## config.mk

```make
export PLATFORM = ihp-sg13g2
export DESIGN_NAME = upb_qdr_req_sched
export DESIGN_NICKNAME = d
export VERILOG_FILES = /design/src/rtl/upb_qdr_req_sched.sv
export SDC_FILE = /design/constraint.sdc
export NUM_CORES = 1
export LEC_CHECK = 0
export ABC_AREA = 1
export BUFFER_PORTS_ARGS = -buffer_cell sg13g2_buf_2
export CAP_MARGIN = 20
export CORE_MARGIN = 35
export CORE_UTILIZATION = 35
export DETAILED_ROUTE_END_ITERATION = 8
export PLACE_DENSITY = 0.61
export RECOVER_POWER = 25
export SYNTH_ARGS = -nofsm -noshare
export SYNTH_HDL_FRONTEND = slang
export SYNTH_SLANG_ARGS = --single-unit
```

## constraint.sdc

```tcl
create_clock -name clk_i -period 1.65 [get_ports clk_i]
set_input_delay 0.165 -clock clk_i [delete_from_list [all_inputs] [get_ports clk_i]]
set_output_delay 0.165 -clock clk_i [all_outputs]
set_load 0.01 [all_outputs]
```

## src/rtl/upb_qdr_req_sched.sv

```systemverilog
// QDR-II request scheduler: arbitrates write/read requests onto one PHY command register
// and returns read data in order via a credit-protected FIFO. Optional stats: UPB_QDR_SCHED_STATS_EN.
module upb_qdr_req_sched #(
    parameter int ADDR_W    = 19,
    parameter int DATA_W    = 144,
    parameter int RET_DEPTH = 8
) (
    input  logic              clk_i,
    input  logic              rst_ni,
    input  logic              wr_valid_i,
    output logic              wr_ready_o,
    input  logic [ADDR_W-1:0] wr_addr_i,
    input  logic [DATA_W-1:0] wr_data_i,
    input  logic              rd_valid_i,
    output logic              rd_ready_o,
    input  logic [ADDR_W-1:0] rd_addr_i,
    output logic              rdret_valid_o,
    input  logic              rdret_ready_i,
    output logic [DATA_W-1:0] rdret_data_o,
    output logic              phy_cmd_valid_o,
    input  logic              phy_cmd_ready_i,
    output logic              phy_cmd_wr_o,
    output logic [ADDR_W-1:0] phy_cmd_addr_o,
    output logic [DATA_W-1:0] phy_cmd_data_o,
    input  logic              phy_rd_vld_i,
    input  logic [DATA_W-1:0] phy_rd_data_i,
    output logic              err_unexp_o
`ifdef UPB_QDR_SCHED_STATS_EN
    ,
    output logic [31:0]       stat_wr_cmds_o,
    output logic [31:0]       stat_rd_cmds_o,
    output logic [31:0]       stat_credit_stall_o
`endif
);

    localparam int PTR_W = $clog2(RET_DEPTH);
    localparam int CNT_W = PTR_W + 1;
    localparam logic [CNT_W+1:0] DEPTH_L = (CNT_W+2)'(RET_DEPTH);

    logic              cmdValid_q, cmdValid_d;
    logic              cmdWr_q, cmdWr_d;
    logic [ADDR_W-1:0] cmdAddr_q;
    logic [DATA_W-1:0] cmdData_q;
    logic              lastGrant_q, lastGrant_d;
    logic [CNT_W-1:0]  outstanding_q, outstanding_d;
    logic [CNT_W-1:0]  fifoCount_q, fifoCount_d;
    logic [PTR_W-1:0]  wrPtr_q, wrPtr_d;
    logic [PTR_W-1:0]  rdPtr_q, rdPtr_d;
    logic              errUnexp_q, errUnexp_d;
    logic [DATA_W-1:0] retMem [RET_DEPTH];

    logic              loadable;
    logic [CNT_W+1:0]  creditSum;
    logic              hasCredit;
    logic              rdEligible;
    logic              wrFire;
    logic              rdFire;
    logic              contested;
    logic              rdIssue;
    logic              retOk;
    logic              push;
    logic              pop;

    // Arbitration: lastGrant_q=1 means the previous contest went to the write, so the read is next.
    always_comb begin
        loadable   = ~cmdValid_q | phy_cmd_ready_i;
        creditSum  = {2'b00, outstanding_q} + {2'b00, fifoCount_q}
                   + (CNT_W+2)'(cmdValid_q & ~cmdWr_q);
        hasCredit  = creditSum < DEPTH_L;
        rdEligible = rd_valid_i & hasCredit;
        wr_ready_o = rst_ni & loadable & ~(rdEligible & lastGrant_q);
        rd_ready_o = rst_ni & loadable & hasCredit & ~(wr_valid_i & ~lastGrant_q);
        wrFire     = wr_valid_i & wr_ready_o;
        rdFire     = rd_valid_i & rd_ready_o;
        contested  = loadable & wr_valid_i & rdEligible;
        rdIssue    = cmdValid_q & ~cmdWr_q & phy_cmd_ready_i;
        retOk      = phy_rd_vld_i & (outstanding_q != '0);
        push       = retOk;
        pop        = rdret_valid_o & rdret_ready_i;
    end

    always_comb begin
        cmdValid_d    = cmdValid_q;
        cmdWr_d       = cmdWr_q;
        lastGrant_d   = lastGrant_q;
        outstanding_d = outstanding_q;
        fifoCount_d   = fifoCount_q;
        wrPtr_d       = wrPtr_q;
        rdPtr_d       = rdPtr_q;
        errUnexp_d    = errUnexp_q | (phy_rd_vld_i & (outstanding_q == '0));

        if (loadable) begin
            cmdValid_d = wrFire | rdFire;
            if (wrFire | rdFire) begin
                cmdWr_d = wrFire;
            end
        end
        if (contested) begin
            lastGrant_d = ~lastGrant_q;
        end

        case ({rdIssue, retOk})
            2'b10:   outstanding_d = outstanding_q + CNT_W'(1);
            2'b01:   outstanding_d = outstanding_q - CNT_W'(1);
            default: outstanding_d = outstanding_q;
        endcase

        case ({push, pop})
            2'b10:   fifoCount_d = fifoCount_q + CNT_W'(1);
            2'b01:   fifoCount_d = fifoCount_q - CNT_W'(1);
            default: fifoCount_d = fifoCount_q;
        endcase

        if (push) begin
            wrPtr_d = wrPtr_q + PTR_W'(1);
        end
        if (pop) begin
            rdPtr_d = rdPtr_q + PTR_W'(1);
        end
    end

    always_ff @(posedge clk_i or negedge rst_ni) begin
        if (!rst_ni) begin
            cmdValid_q    <= 1'b0;
            cmdWr_q       <= 1'b0;
            lastGrant_q   <= 1'b0;
            outstanding_q <= '0;
            fifoCount_q   <= '0;
            wrPtr_q       <= '0;
            rdPtr_q       <= '0;
            errUnexp_q    <= 1'b0;
        end else begin
            cmdValid_q    <= cmdValid_d;
            cmdWr_q       <= cmdWr_d;
            lastGrant_q   <= lastGrant_d;
            outstanding_q <= outstanding_d;
            fifoCount_q   <= fifoCount_d;
            wrPtr_q       <= wrPtr_d;
            rdPtr_q       <= rdPtr_d;
            errUnexp_q    <= errUnexp_d;
        end
    end

    // Payload registers carry no reset; they are only observed while qualified by a valid.
    always_ff @(posedge clk_i) begin
        if (wrFire) begin
            cmdAddr_q <= wr_addr_i;
            cmdData_q <= wr_data_i;
        end else if (rdFire) begin
            cmdAddr_q <= rd_addr_i;
        end
        if (push) begin
            retMem[wrPtr_q] <= phy_rd_data_i;
        end
    end

    assign phy_cmd_valid_o = cmdValid_q;
    assign phy_cmd_wr_o    = cmdWr_q;
    assign phy_cmd_addr_o  = cmdAddr_q;
    assign phy_cmd_data_o  = cmdData_q;
    assign rdret_valid_o   = fifoCount_q != '0;
    assign rdret_data_o    = retMem[rdPtr_q];
    assign err_unexp_o     = errUnexp_q;

`ifdef UPB_QDR_SCHED_STATS_EN
    logic [31:0] statWr_q, statRd_q, statStall_q;

    always_ff @(posedge clk_i or negedge rst_ni) begin
        if (!rst_ni) begin
            statWr_q    <= '0;
            statRd_q    <= '0;
            statStall_q <= '0;
        end else begin
            if (wrFire) begin
                statWr_q <= statWr_q + 32'd1;
            end
            if (rdFire) begin
                statRd_q <= statRd_q + 32'd1;
            end
            if (rd_valid_i & ~hasCredit) begin
                statStall_q <= statStall_q + 32'd1;
            end
        end
    end

    assign stat_wr_cmds_o      = statWr_q;
    assign stat_rd_cmds_o      = statRd_q;
    assign stat_credit_stall_o = statStall_q;
`endif

endmodule

```

==> results of run 1 <==
flip-flops by register name, indices dropped and copies added, names as in the netlist:
register and flops:
rdPtr_q 3, fifoCount_q 4, phy_cmd_data_o 144, phy_cmd_wr_o 1
wrPtr_q 3, err_unexp_o 1, phy_cmd_valid_o 1, phy_cmd_addr_o 19
retMem 1152, lastGrant_q 1, outstanding_q 4
cells in the mapped netlist (97+ instances only):
library cell     instances
sg13g2_a21oi_1         195
sg13g2_a221oi_1        208
sg13g2_a22oi_1         140
sg13g2_buf_1           114
sg13g2_buf_2           115
sg13g2_buf_4           147
sg13g2_buf_8           118
sg13g2_dfrbpq_1       1333
sg13g2_inv_1           460
sg13g2_mux2_1           97
sg13g2_nand2_1        1455
sg13g2_nand2b_1        120
sg13g2_nand3_1         109
sg13g2_o21ai_1        1449
routing by layer:
layer	global-route usage, %	vias up	part of all wire (%)	wire (um)
Metal5	0	-	0.0028	8
Metal4	0.2423	2	3.5	9945
Metal3	13.55	1188	42	119000
Metal2	21.52	24420	55	154700
Metal1	-	27140	-	-
metrics by stage:
stage               setup TNS (ps)  worst slack, ps
finish                      -24380           -202.6
detailed placement          -17300           -391.4
floorplan                        0            397.1
global placement             -5733           -129.4
CTS                         -54640           -427.5
global route               -161190           -534.6
power breakdown:
part,internal (W),switching [W],total (W)
Clock,0.0197,0.0102,0.0299
Combinational,0.0212,0.0228,0.0441
Sequential,0.0624,0.00466,0.0670
Total,0.103,0.0377,0.141
area by class of cell:
type	instances	area, um2	area share [%]
multi-input combinational	3962	36360	24.04
clock buffer	224	10140	6.703
tie	1315	9544	6.310
timing repair buffer	2044	27310	18.05
inverter	465	2586	1.709
antenna	1	5.443	0.003599
sequential	1333	65310	43.18
timing repair:
| item | 4_1_cts | 5_1_grt |
|---|---|---|
| hold buffers | 332 | 0 |
| gates resized for setup | 271 | 428 |
| setup endpoints to repair | 300 | 391 |
| pin swaps | 63 | 188 |
| endpoints found under the hold margin | 1313 | 0 |
| setup buffers | 23 | 79 |
critical path: stages, from the launching register on:
cell and delay (ps):
sg13g2_dfrbpq_2 230, sg13g2_buf_2 100, sg13g2_inv_4 30, sg13g2_buf_8 100, sg13g2_buf_8 100, sg13g2_buf_4 100, sg13g2_nand2_1 50, sg13g2_o21ai_1 80
sg13g2_a221oi_1 200, sg13g2_a22oi_1 120, sg13g2_buf_2 110
worst min path at each step:
stage	startpoint	end	cells past startpoint	slack [ps]
after floorplan	rst_ni	err_unexp_o	0	260
final	rd_valid_i	phy_cmd_wr_o	5	220
after global placement	fifoCount_q[3]	fifoCount_q[3]	1	270
after detailed placement	retMem[3][138]	retMem[3][138]	2	280
after global routing	rd_valid_i	phy_cmd_wr_o	5	50
after CTS	rd_valid_i	phy_cmd_addr_o[14]	7	8
cell families (layout without fill, tap and decap cells):
| group | after synthesis | in the layout |
|---|---|---|
| simple gates | 1822 | 1822 |
| xor+xnor | 13 | 13 |
| mux | 97 | 97 |
| other cells | 1 | 1316 |
| buf+inv | 995 | 2733 |
| flops | 1333 | 1333 |
| compound gates | 2030 | 2030 |
==> run summary, run 1 <==
Crit Path Category: reg2out
number of global-route vias before repair: 52810
Die Footprint: 404600 um2
port buffer count: 645
Crit Reg-Reg Endpoint: retMem[3][29]
Starting Density: 35.19%
Max Transition Viols Final: 0
Core Footprint: 318700 um2
transition time at the pin with the least slew margin: 361.6 ps
sum of internal, switching and leakage power: 0.1410 W
core utilization of the finished layout: 47.45%
Routability Congestion: 0.5216
cell taking the most area after synthesis: sg13g2_dfrbpq_1
static leakage power: 11650 nW
commonest non-fill, non-tap cells in the layout: sg13g2_o21ai_1, sg13g2_nand2_1, sg13g2_dfrbpq_1
primary flip-flop cell chosen by synthesis mapping: sg13g2_dfrbpq_1
commonest non-fill, non-tap cell in the layout: sg13g2_o21ai_1
DR vias/cell: 5.646
clock skew: 20.79 ps
Yosys top cell area share: 58.23%
kind of launch point of the worst setup path: register
synthesis-to-layout area growth: 34.86%
maximum clock frequency: 0.5398 GHz
synthesized-area fraction occupied by ao, oa, aoi and oai cells: 17.77%
maximum fanout encountered on the critical timing path: 8
sequential share of the synthesized area: 58.23%
Worst Setup SP: rdPtr_q[0]
buffer type at the clock tree root: sg13g2_buf_16
worst relative slew slack: 85.58%
clock latency of the later-clocked register in the worst-skew pair: 460 ps
leading post-synthesis cells by cell area: sg13g2_dfrbpq_1, sg13g2_o21ai_1, sg13g2_nand2_1, sg13g2_a221oi_1, sg13g2_buf_8
1st-iter DRT viols: 2878
Worst EP arrival: 1690 ps
final design instance area without fill: 151300 um2
DRC violation count after routing: 0
minimum setup slack in the final design: -202.6 ps
htree depth: 5
post-route minimum period: 1853 ps
die width: 636.1 um
initial antenna violation count: 0
status: finished, violations left
Detailed Route WL: 283600 um
mux cell area share after synthesis: 1.569%
total iterations of the first detailed-routing run: 5
YS warnings: 1
largest net degree at the start of global routing: 17
Filler Cell Count: 18160
number of non-filler instances in the completed layout: 9344
number of placement rows: 149
pins over their fanout limit: 2
Mapped Area: 112200 um2
highest ir drop seen on vdd: 0.04792 V
clock tree from TritonCTS: built
clock sink total: 1333
# Max-Cap Violations: 0
XOR/XNOR share of the synthesized area: 0.1683%
total vias in the final route: 52750
residual overflow from global routing: 0
Die Y-Extent: 636.1 um
violations in the final reports: fanout limit, setup timing
Critical path destination: rdret_data_o[55]
post-CTS clock slew at the launch and capture registers of the worst setup and hold paths: 30 ps
power density over the cells: 932.1 nW/um2
overall global routing resource usage: 8.646%
CTS Buffer Depth: 4
Hold WC Path Type: in2reg
number of buffers created by CTS: 216
simple-gate portion of the synthesized area: 12.47%
RSZ-0062 raised after global routing: true
number of tap cells inserted: 0
Top Ports: 646
Tcrit/Tclk final: 112.3%
total of endpoints with negative setup slack in the final report: 343
total instance count after detailed placement: 8693
number of unique standard cell types used by synthesis: 30
placed cell area: 129400 um2
wire length per cell: 30.35 um
smallest hold slack: 216.4 ps
global-route wire length before repair: 409500 um
required time of the critical path: 1480 ps
Fin. Hold Viols: 0
syn avg cell area: 17.83 um2
combinational family with the most area after synthesis: compound AO/OA/AOI/OAI gates
remaining antenna violation count after routing: 0
proportion of layout cells with a drive suffix above 1: 15.90%
Worst Setup End Kind: output pin
flop2flop setup slack: -120 ps
Synth Instances: 6291
dpl hpwl: 215200 um
number of synthesized register bits: 1333
worst-case reg-to-reg path depth: 13
layout net count: 9670
source of the worst register-to-register timing path: outstanding_q[0]
(Power assumes the default switching activity.)
==> inputs of run 2 (changes only) <==
- REMOVE_ABC_BUFFERS: unset -> 1
==> run summary, run 2 (same netlist as run 1, synthesis figures left out) <==
power density over the cells: 939.3 nW/um2 (+0.77%)
wire length per cell: 30.43 um (+0.26%)
kind of launch point of the worst setup path: register
synthesis-to-layout area growth: 34.54%
residual overflow from global routing: 0 (unchanged)
smallest hold slack: 98.21 ps (-118.2 ps)
buffer type at the clock tree root: sg13g2_buf_16
maximum clock frequency: 0.5439 GHz (+0.77%)
area of the multi-input gates: 36480 um2 (+0.35%)
transition time at the pin with the least slew margin: 399.3 ps (+37.77 ps)
register with the most flip-flops: retMem
clock sink total: 1333 (unchanged)
Max Transition Viols Final: 0 (unchanged)
Reg area: 65310 um2 (about the same)
number of non-filler instances in the completed layout: 9277 (-0.72%)
Top Ports: 646 (unchanged)
Filler Cell Count: 18080 (-0.44%)
Detailed Route WL: 282300 um (-0.46%)
post-route minimum period: 1838 ps (-14.06 ps)
htree depth: 5 (unchanged)
kind of cell adding the most delay to the critical path: buffers and inverters
commonest non-fill, non-tap cells in the layout: sg13g2_o21ai_1, sg13g2_nand2_1, sg13g2_dfrbpq_1
1st-iter DRT viols: 2520 (-12%)
worst-case setup slack after placement: -110.9 ps (+280.5 ps)
commonest non-fill, non-tap cell in the layout: sg13g2_o21ai_1
remaining antenna violation count after routing: 0 (unchanged)
number of placement rows: 149 (unchanged)
post-CTS clock slew at the launch and capture registers of the worst setup and hold paths: 30 ps (about the same)
die width: 636.1 um (unchanged)
total iterations of the first detailed-routing run: 5 (unchanged)
DR vias/cell: 5.654 (+0.15%)
Hold WC Path Type: in2reg
CTS Buffer Depth: 4 (unchanged)
initial antenna violation count: 1 (+1)
highest ir drop seen on vdd: 0.03789 V (-21%)
# Max-Cap Violations: 0 (unchanged)
total of endpoints with negative setup slack in the final report: 770 (+120%)
total instance count after detailed placement: 8627 (-0.76%)
Fin. Hold Viols: 0 (unchanged)
layout net count: 9601 (-0.71%)
Worst EP arrival: 1670 ps (-20 ps)
dpl hpwl: 209700 um (-2.5%)
Crit Path Category: reg2out
maximum fanout encountered on the critical timing path: 6 (-2)
largest net degree at the start of global routing: 17 (unchanged)
Tcrit/Tclk final: 111.4% (-0.85 points)
Die Footprint: 404600 um2 (unchanged)
clock tree from TritonCTS: built
length of routed Metal4 wiring: 6053 um (-39%)
RSZ-0062 raised after global routing: true
number of tap cells inserted: 0 (unchanged)
CP Buf/Inv Count: 7 (+1)
Worst Setup End Kind: output pin
clock latency of the later-clocked register in the worst-skew pair: 450 ps (about the same)
DRC violation count after routing: 0 (unchanged)
highest metal used: Metal5
required time of the critical path: 1480 ps (about the same)
static leakage power: 11690 nW (+0.38%)
overall global routing resource usage: 8.611% (-0.035 points)
violations in the final reports: fanout limit, setup timing
Routability Congestion: 0.6270 (+20%)
Starting Density: 35.19% (unchanged)
Die Y-Extent: 636.1 um (unchanged)
critical path cell sequence: nor2_2 -> buf_8 -> buf_16 -> buf_8 -> buf_8 -> buf_16 -> buf_16 -> a221oi_1 -> a22oi_1 -> buf_2
pins over their fanout limit: 2 (unchanged)
global-route wire length before repair: 409400 um (about the same)
WL Metal2: 140000 um (-9.5%)
status: finished, violations left
core utilization of the finished layout: 47.34% (-0.11 points)
minimum setup slack in the final design: -188.5 ps (+14.06 ps)
total vias in the final route: 52450 (-0.57%)
port buffer count: 645 (unchanged)
sum of internal, switching and leakage power: 0.1417 W (+0.54%)
clock skew: 14.70 ps (-6.093 ps)
Core Footprint: 318700 um2 (unchanged)
number of buffers created by CTS: 216 (unchanged)
number of flip-flops under the largest register name: 1152 (unchanged)
number of global-route vias before repair: 53500 (+1.3%)
longest individual stage delay on the worst path: 240 ps (about the same)
worst relative slew slack: 84.07% (-1.5 points)
proportion of layout cells with a drive suffix above 1: 15.35% (-0.55 points)
slowest stage cell, crit path: sg13g2_dfrbpq_2
length of routed Metal3 wiring: 135700 um (+14%)
## run 2: changes by cell type in the layout (fill, tap and decap cells not counted), sizes merged
cell         change
inv              +3
dlygate4sd3      -2
buf             -68
## run 2: worst paths after layout
| check | start | end | slack [ps] | cells past startpoint |
|---|---|---|---|---|
| max | rdPtr_q[0] | rdret_data_o[3] | -190 | 10 |
| min | phy_rd_data_i[3] | retMem[4][3] | 100 | 3 |
| max reg2reg | outstanding_q[0] | phy_cmd_data_o[86] | -180 | 14 |
| min reg2reg | fifoCount_q[3] | fifoCount_q[3] | 280 | 1 |
| max in group asynchronous | rst_ni | rdPtr_q[0] | 700 | 3 |
| min in group asynchronous | rst_ni | fifoCount_q[1] | 480 | 2 |
## run 2: what timing repair did
item | CTS | global route
setup buffers | 63 | 53
gates resized for setup | 505 | 316
hold buffers | 328 | 2
pin swaps | 161 | 190
endpoints found under the setup margin | 474 | 1138
endpoints found under the hold margin | 1147 | 12
## run 2: cell type report
type	instances	share of cell area, %
Sequential cell	1333	43.28
Multi-Input combinational cell	3962	24.18
Timing Repair Buffer	1975	17.77
Clock buffer	223	6.704
Tie cell	1315	6.325
Inverter	465	1.722
Clock inverter	3	0.01082
Antenna cell	1	0.003607
## run 2: stage by stage
stage | area (um2) | TNS (ps)
2_1_floorplan | 113300 | -5605790
3_3_place_gp | 128300 | -75.68
3_5_place_dp | 128300 | -2234
4_1_cts | 148600 | -48010
5_1_grt | 150900 | -277110
6_report | 150900 | -47550
## run 2: where the power goes
| part | internal [W] | switching (W) | total [W] |
|---|---|---|---|
| clock network | 0.0197 | 0.0101 | 0.0298 |
| logic | 0.0219 | 0.0230 | 0.0449 |
| registers | 0.0624 | 0.00461 | 0.0670 |
## run 2: worst reg2reg max path, delay by kind of cell (launching register included)
kind                   cells  stage delay, ps
buffers and inverters      6             920
and+or+nand+nor            7             500
DFF                        1             220
AOI/OAI and AO/OA          1              50
## run 2: metal layers
layer,up-vias,global-route usage (%)
Metal1,27010,-
Metal2,24480,19.28
Metal3,934,15.36
Metal4,28,0.05306
Metal5,-,0.03964
==> inputs of run 3 (changes only) <==
- CTS_CLUSTER_SIZE: unset -> 8
- PLACE_DENSITY: 0.61 -> 0.56
==> run summary, run 3 (same netlist as run 1, synthesis figures left out) <==
status: finished, violations left
violations in the final reports: fanout limit, setup timing
initial antenna violation count: 4 (+3)
synthesis-to-layout area growth: 35.44%
Detailed Route WL: 281800 um (-0.15%)
WL Metal2: 138100 um (-1.3%)
largest net degree at the start of global routing: 17 (unchanged)
transition time at the pin with the least slew margin: 408.7 ps (+9.357 ps)
most heavily used metal layer in global routing: Metal2
global-route wire length before repair: 409600 um (about the same)
number of placement rows: 149 (unchanged)
diodes inserted: 0 (-1)
placed cell area: 128900 um2 (+0.42%)
number of buffers created by CTS: 216 (unchanged)
htree depth: 5 (unchanged)
minimum setup slack in the final design: -219.6 ps (-31.12 ps)
highest ir drop seen on vdd: 0.02971 V (-22%)
Metal4 Resource Use GR: 0.03104% (-0.022 points)
number of tap cells inserted: 0 (unchanged)
buffer type at the clock tree root: sg13g2_buf_16
1st-iter DRT viols: 2198 (-13%)
RSZ-0062 raised after global routing: true
length of routed Metal4 wiring: 3812 um (-37%)
sum of internal, switching and leakage power: 0.1431 W (+0.95%)
CTS Buffer Depth: 4 (unchanged)
CP Buf/Inv Count: 6 (-1)
wire length per cell: 30.18 um (-0.80%)
residual overflow from global routing: 0 (unchanged)
required time of the critical path: 1480 ps (about the same)
Tcrit/Tclk final: 113.3% (+1.9 points)
total of endpoints with negative setup slack in the final report: 360 (-53%)
total vias in the final route: 51930 (-0.99%)
# Max-Cap Violations: 0 (unchanged)
power density over the cells: 942.0 nW/um2 (+0.28%)
cell repeated most along the worst path: sg13g2_buf_8
kind of cell adding the most delay to the critical path: buffers and inverters
Crit Path Category: reg2out
critical path cell sequence: buf_8 -> inv_8 -> buf_8 -> buf_16 -> o21ai_1 -> buf_1 -> a221oi_1 -> a22oi_1 -> buf_2
Hold WC Path Type: in2reg
Fin. Hold Viols: 0 (unchanged)
pins over their fanout limit: 1 (-1)
DR vias/cell: 5.562 (-1.6%)
number of global-route vias before repair: 53690 (+0.36%)
commonest non-fill, non-tap cell in the layout: sg13g2_o21ai_1
post-route minimum period: 1870 ps (+31.12 ps)
longest individual stage delay on the worst path: 250 ps (about the same)
maximum fanout encountered on the critical timing path: 8 (+2)
maximum clock frequency: 0.5349 GHz (-1.7%)
core utilization of the finished layout: 47.66% (+0.32 points)
static leakage power: 11620 nW (-0.59%)
layout net count: 9663 (+0.65%)
length of routed Metal3 wiring: 139600 um (+2.9%)
worst relative slew slack: 83.70% (-0.37 points)
Top Ports: 646 (unchanged)
remaining antenna violation count after routing: 0 (unchanged)
clock sink total: 1333 (unchanged)
number of flip-flops under the largest register name: 1152 (unchanged)
Worst Setup End Kind: output pin
Metal3 usage: 15.83% (+0.47 points)
total iterations of the first detailed-routing run: 5 (unchanged)
Core Footprint: 318700 um2 (unchanged)
die width: 636.1 um (unchanged)
Starting Density: 35.19% (unchanged)
kind of launch point of the worst setup path: register
Worst EP arrival: 1700 ps (+30 ps)
port buffer count: 645 (unchanged)
Die Footprint: 404600 um2 (unchanged)
proportion of layout cells with a drive suffix above 1: 15.53% (+0.18 points)
post-CTS clock slew at the launch and capture registers of the worst setup and hold paths: 20 ps (about the same)
Max Transition Viols Final: 0 (unchanged)
commonest non-fill, non-tap cells in the layout: sg13g2_o21ai_1, sg13g2_nand2_1, sg13g2_dfrbpq_1
register with the most flip-flops: retMem
Die Y-Extent: 636.1 um (unchanged)
slowest stage cell, crit path: sg13g2_o21ai_1
clock latency of the later-clocked register in the worst-skew pair: 440 ps (about the same)
final design instance area without fill: 151900 um2 (+0.67%)
overall global routing resource usage: 8.636% (+0.025 points)
DRC violation count after routing: 0 (unchanged)
clock skew: 13.84 ps (-0.8527 ps)
clock tree from TritonCTS: built
Metal2 layer usage reported by global route: 18.87% (-0.41 points)
Routability Congestion: 0.6189 (-1.3%)
dpl hpwl: 212000 um (+1.1%)
run 3: path summary, 6_finish.rpt:
kind                                    start  slack (ps)            endpoint  cells past startpoint
hold / removal             phy_rd_data_i[142]         100      retMem[2][142]                      3
min in group asynchronous              rst_ni         450      fifoCount_q[2]                      2
max in group asynchronous              rst_ni         720          rdPtr_q[1]                      3
setup reg to reg             outstanding_q[2]        -120  phy_cmd_data_o[78]                     12
hold reg to reg            phy_cmd_data_o[30]         280  phy_cmd_data_o[30]                      2
setup / recovery                   rdPtr_q[0]        -220    rdret_data_o[15]                      9
run 3: metal layers:
metal | part of all wire, % | vias to the layer above
Metal2 | 49 | 24110
Metal4 | 1.4 | 14
Metal3 | 50 | 663
Metal1 | - | 27140
Metal5 | 0.092 | -
run 3: area by class of cell:
type	instances	area, um2
fill	18220	166800
sequential	1333	65310
multi-input combinational	3962	36550
timing repair buffer	2037	27760
clock buffer	223	10120
tie	1315	9544
inverter	465	2615
clock inverter	2	12.70
run 3: what timing repair did:
item,in CTS,in global routing
gates cloned,0,0
setup buffers,89,77
pin swaps,207,205
resized for setup,548,266
endpoints found under the setup margin,203,539
hold buffers,322,7
hold endpoints to repair,1196,32
run 3: power by group:
group          switching [W]  total (W)  internal [W]
clock network         0.0103     0.0299        0.0197
logic                 0.0232     0.0462        0.0230
registers            0.00457     0.0669        0.0624
run 3: metrics by stage:
step | worst slack, ps | cells | setup TNS [ps] | hold slack (ps)
3_3_place_gp | -260.7 | 8645 | -614.2 | 270.2
4_1_cts | -484.1 | 9282 | -58620 | 1.691
2_1_floorplan | -10570 | 7075 | -5605790 | 260.1
3_5_place_dp | -225.4 | 8649 | -4424 | 278.7
5_1_grt | -451.0 | 9337 | -221930 | 22.22
6_report | -219.6 | 9337 | -22710 | 103.5
run 3: worst min-delay path: cells and delay by family:
kind | cells | cell delay (ps)
buffers and inverters | 2 | 240
AOI/OAI and AO/OA | 1 | 100
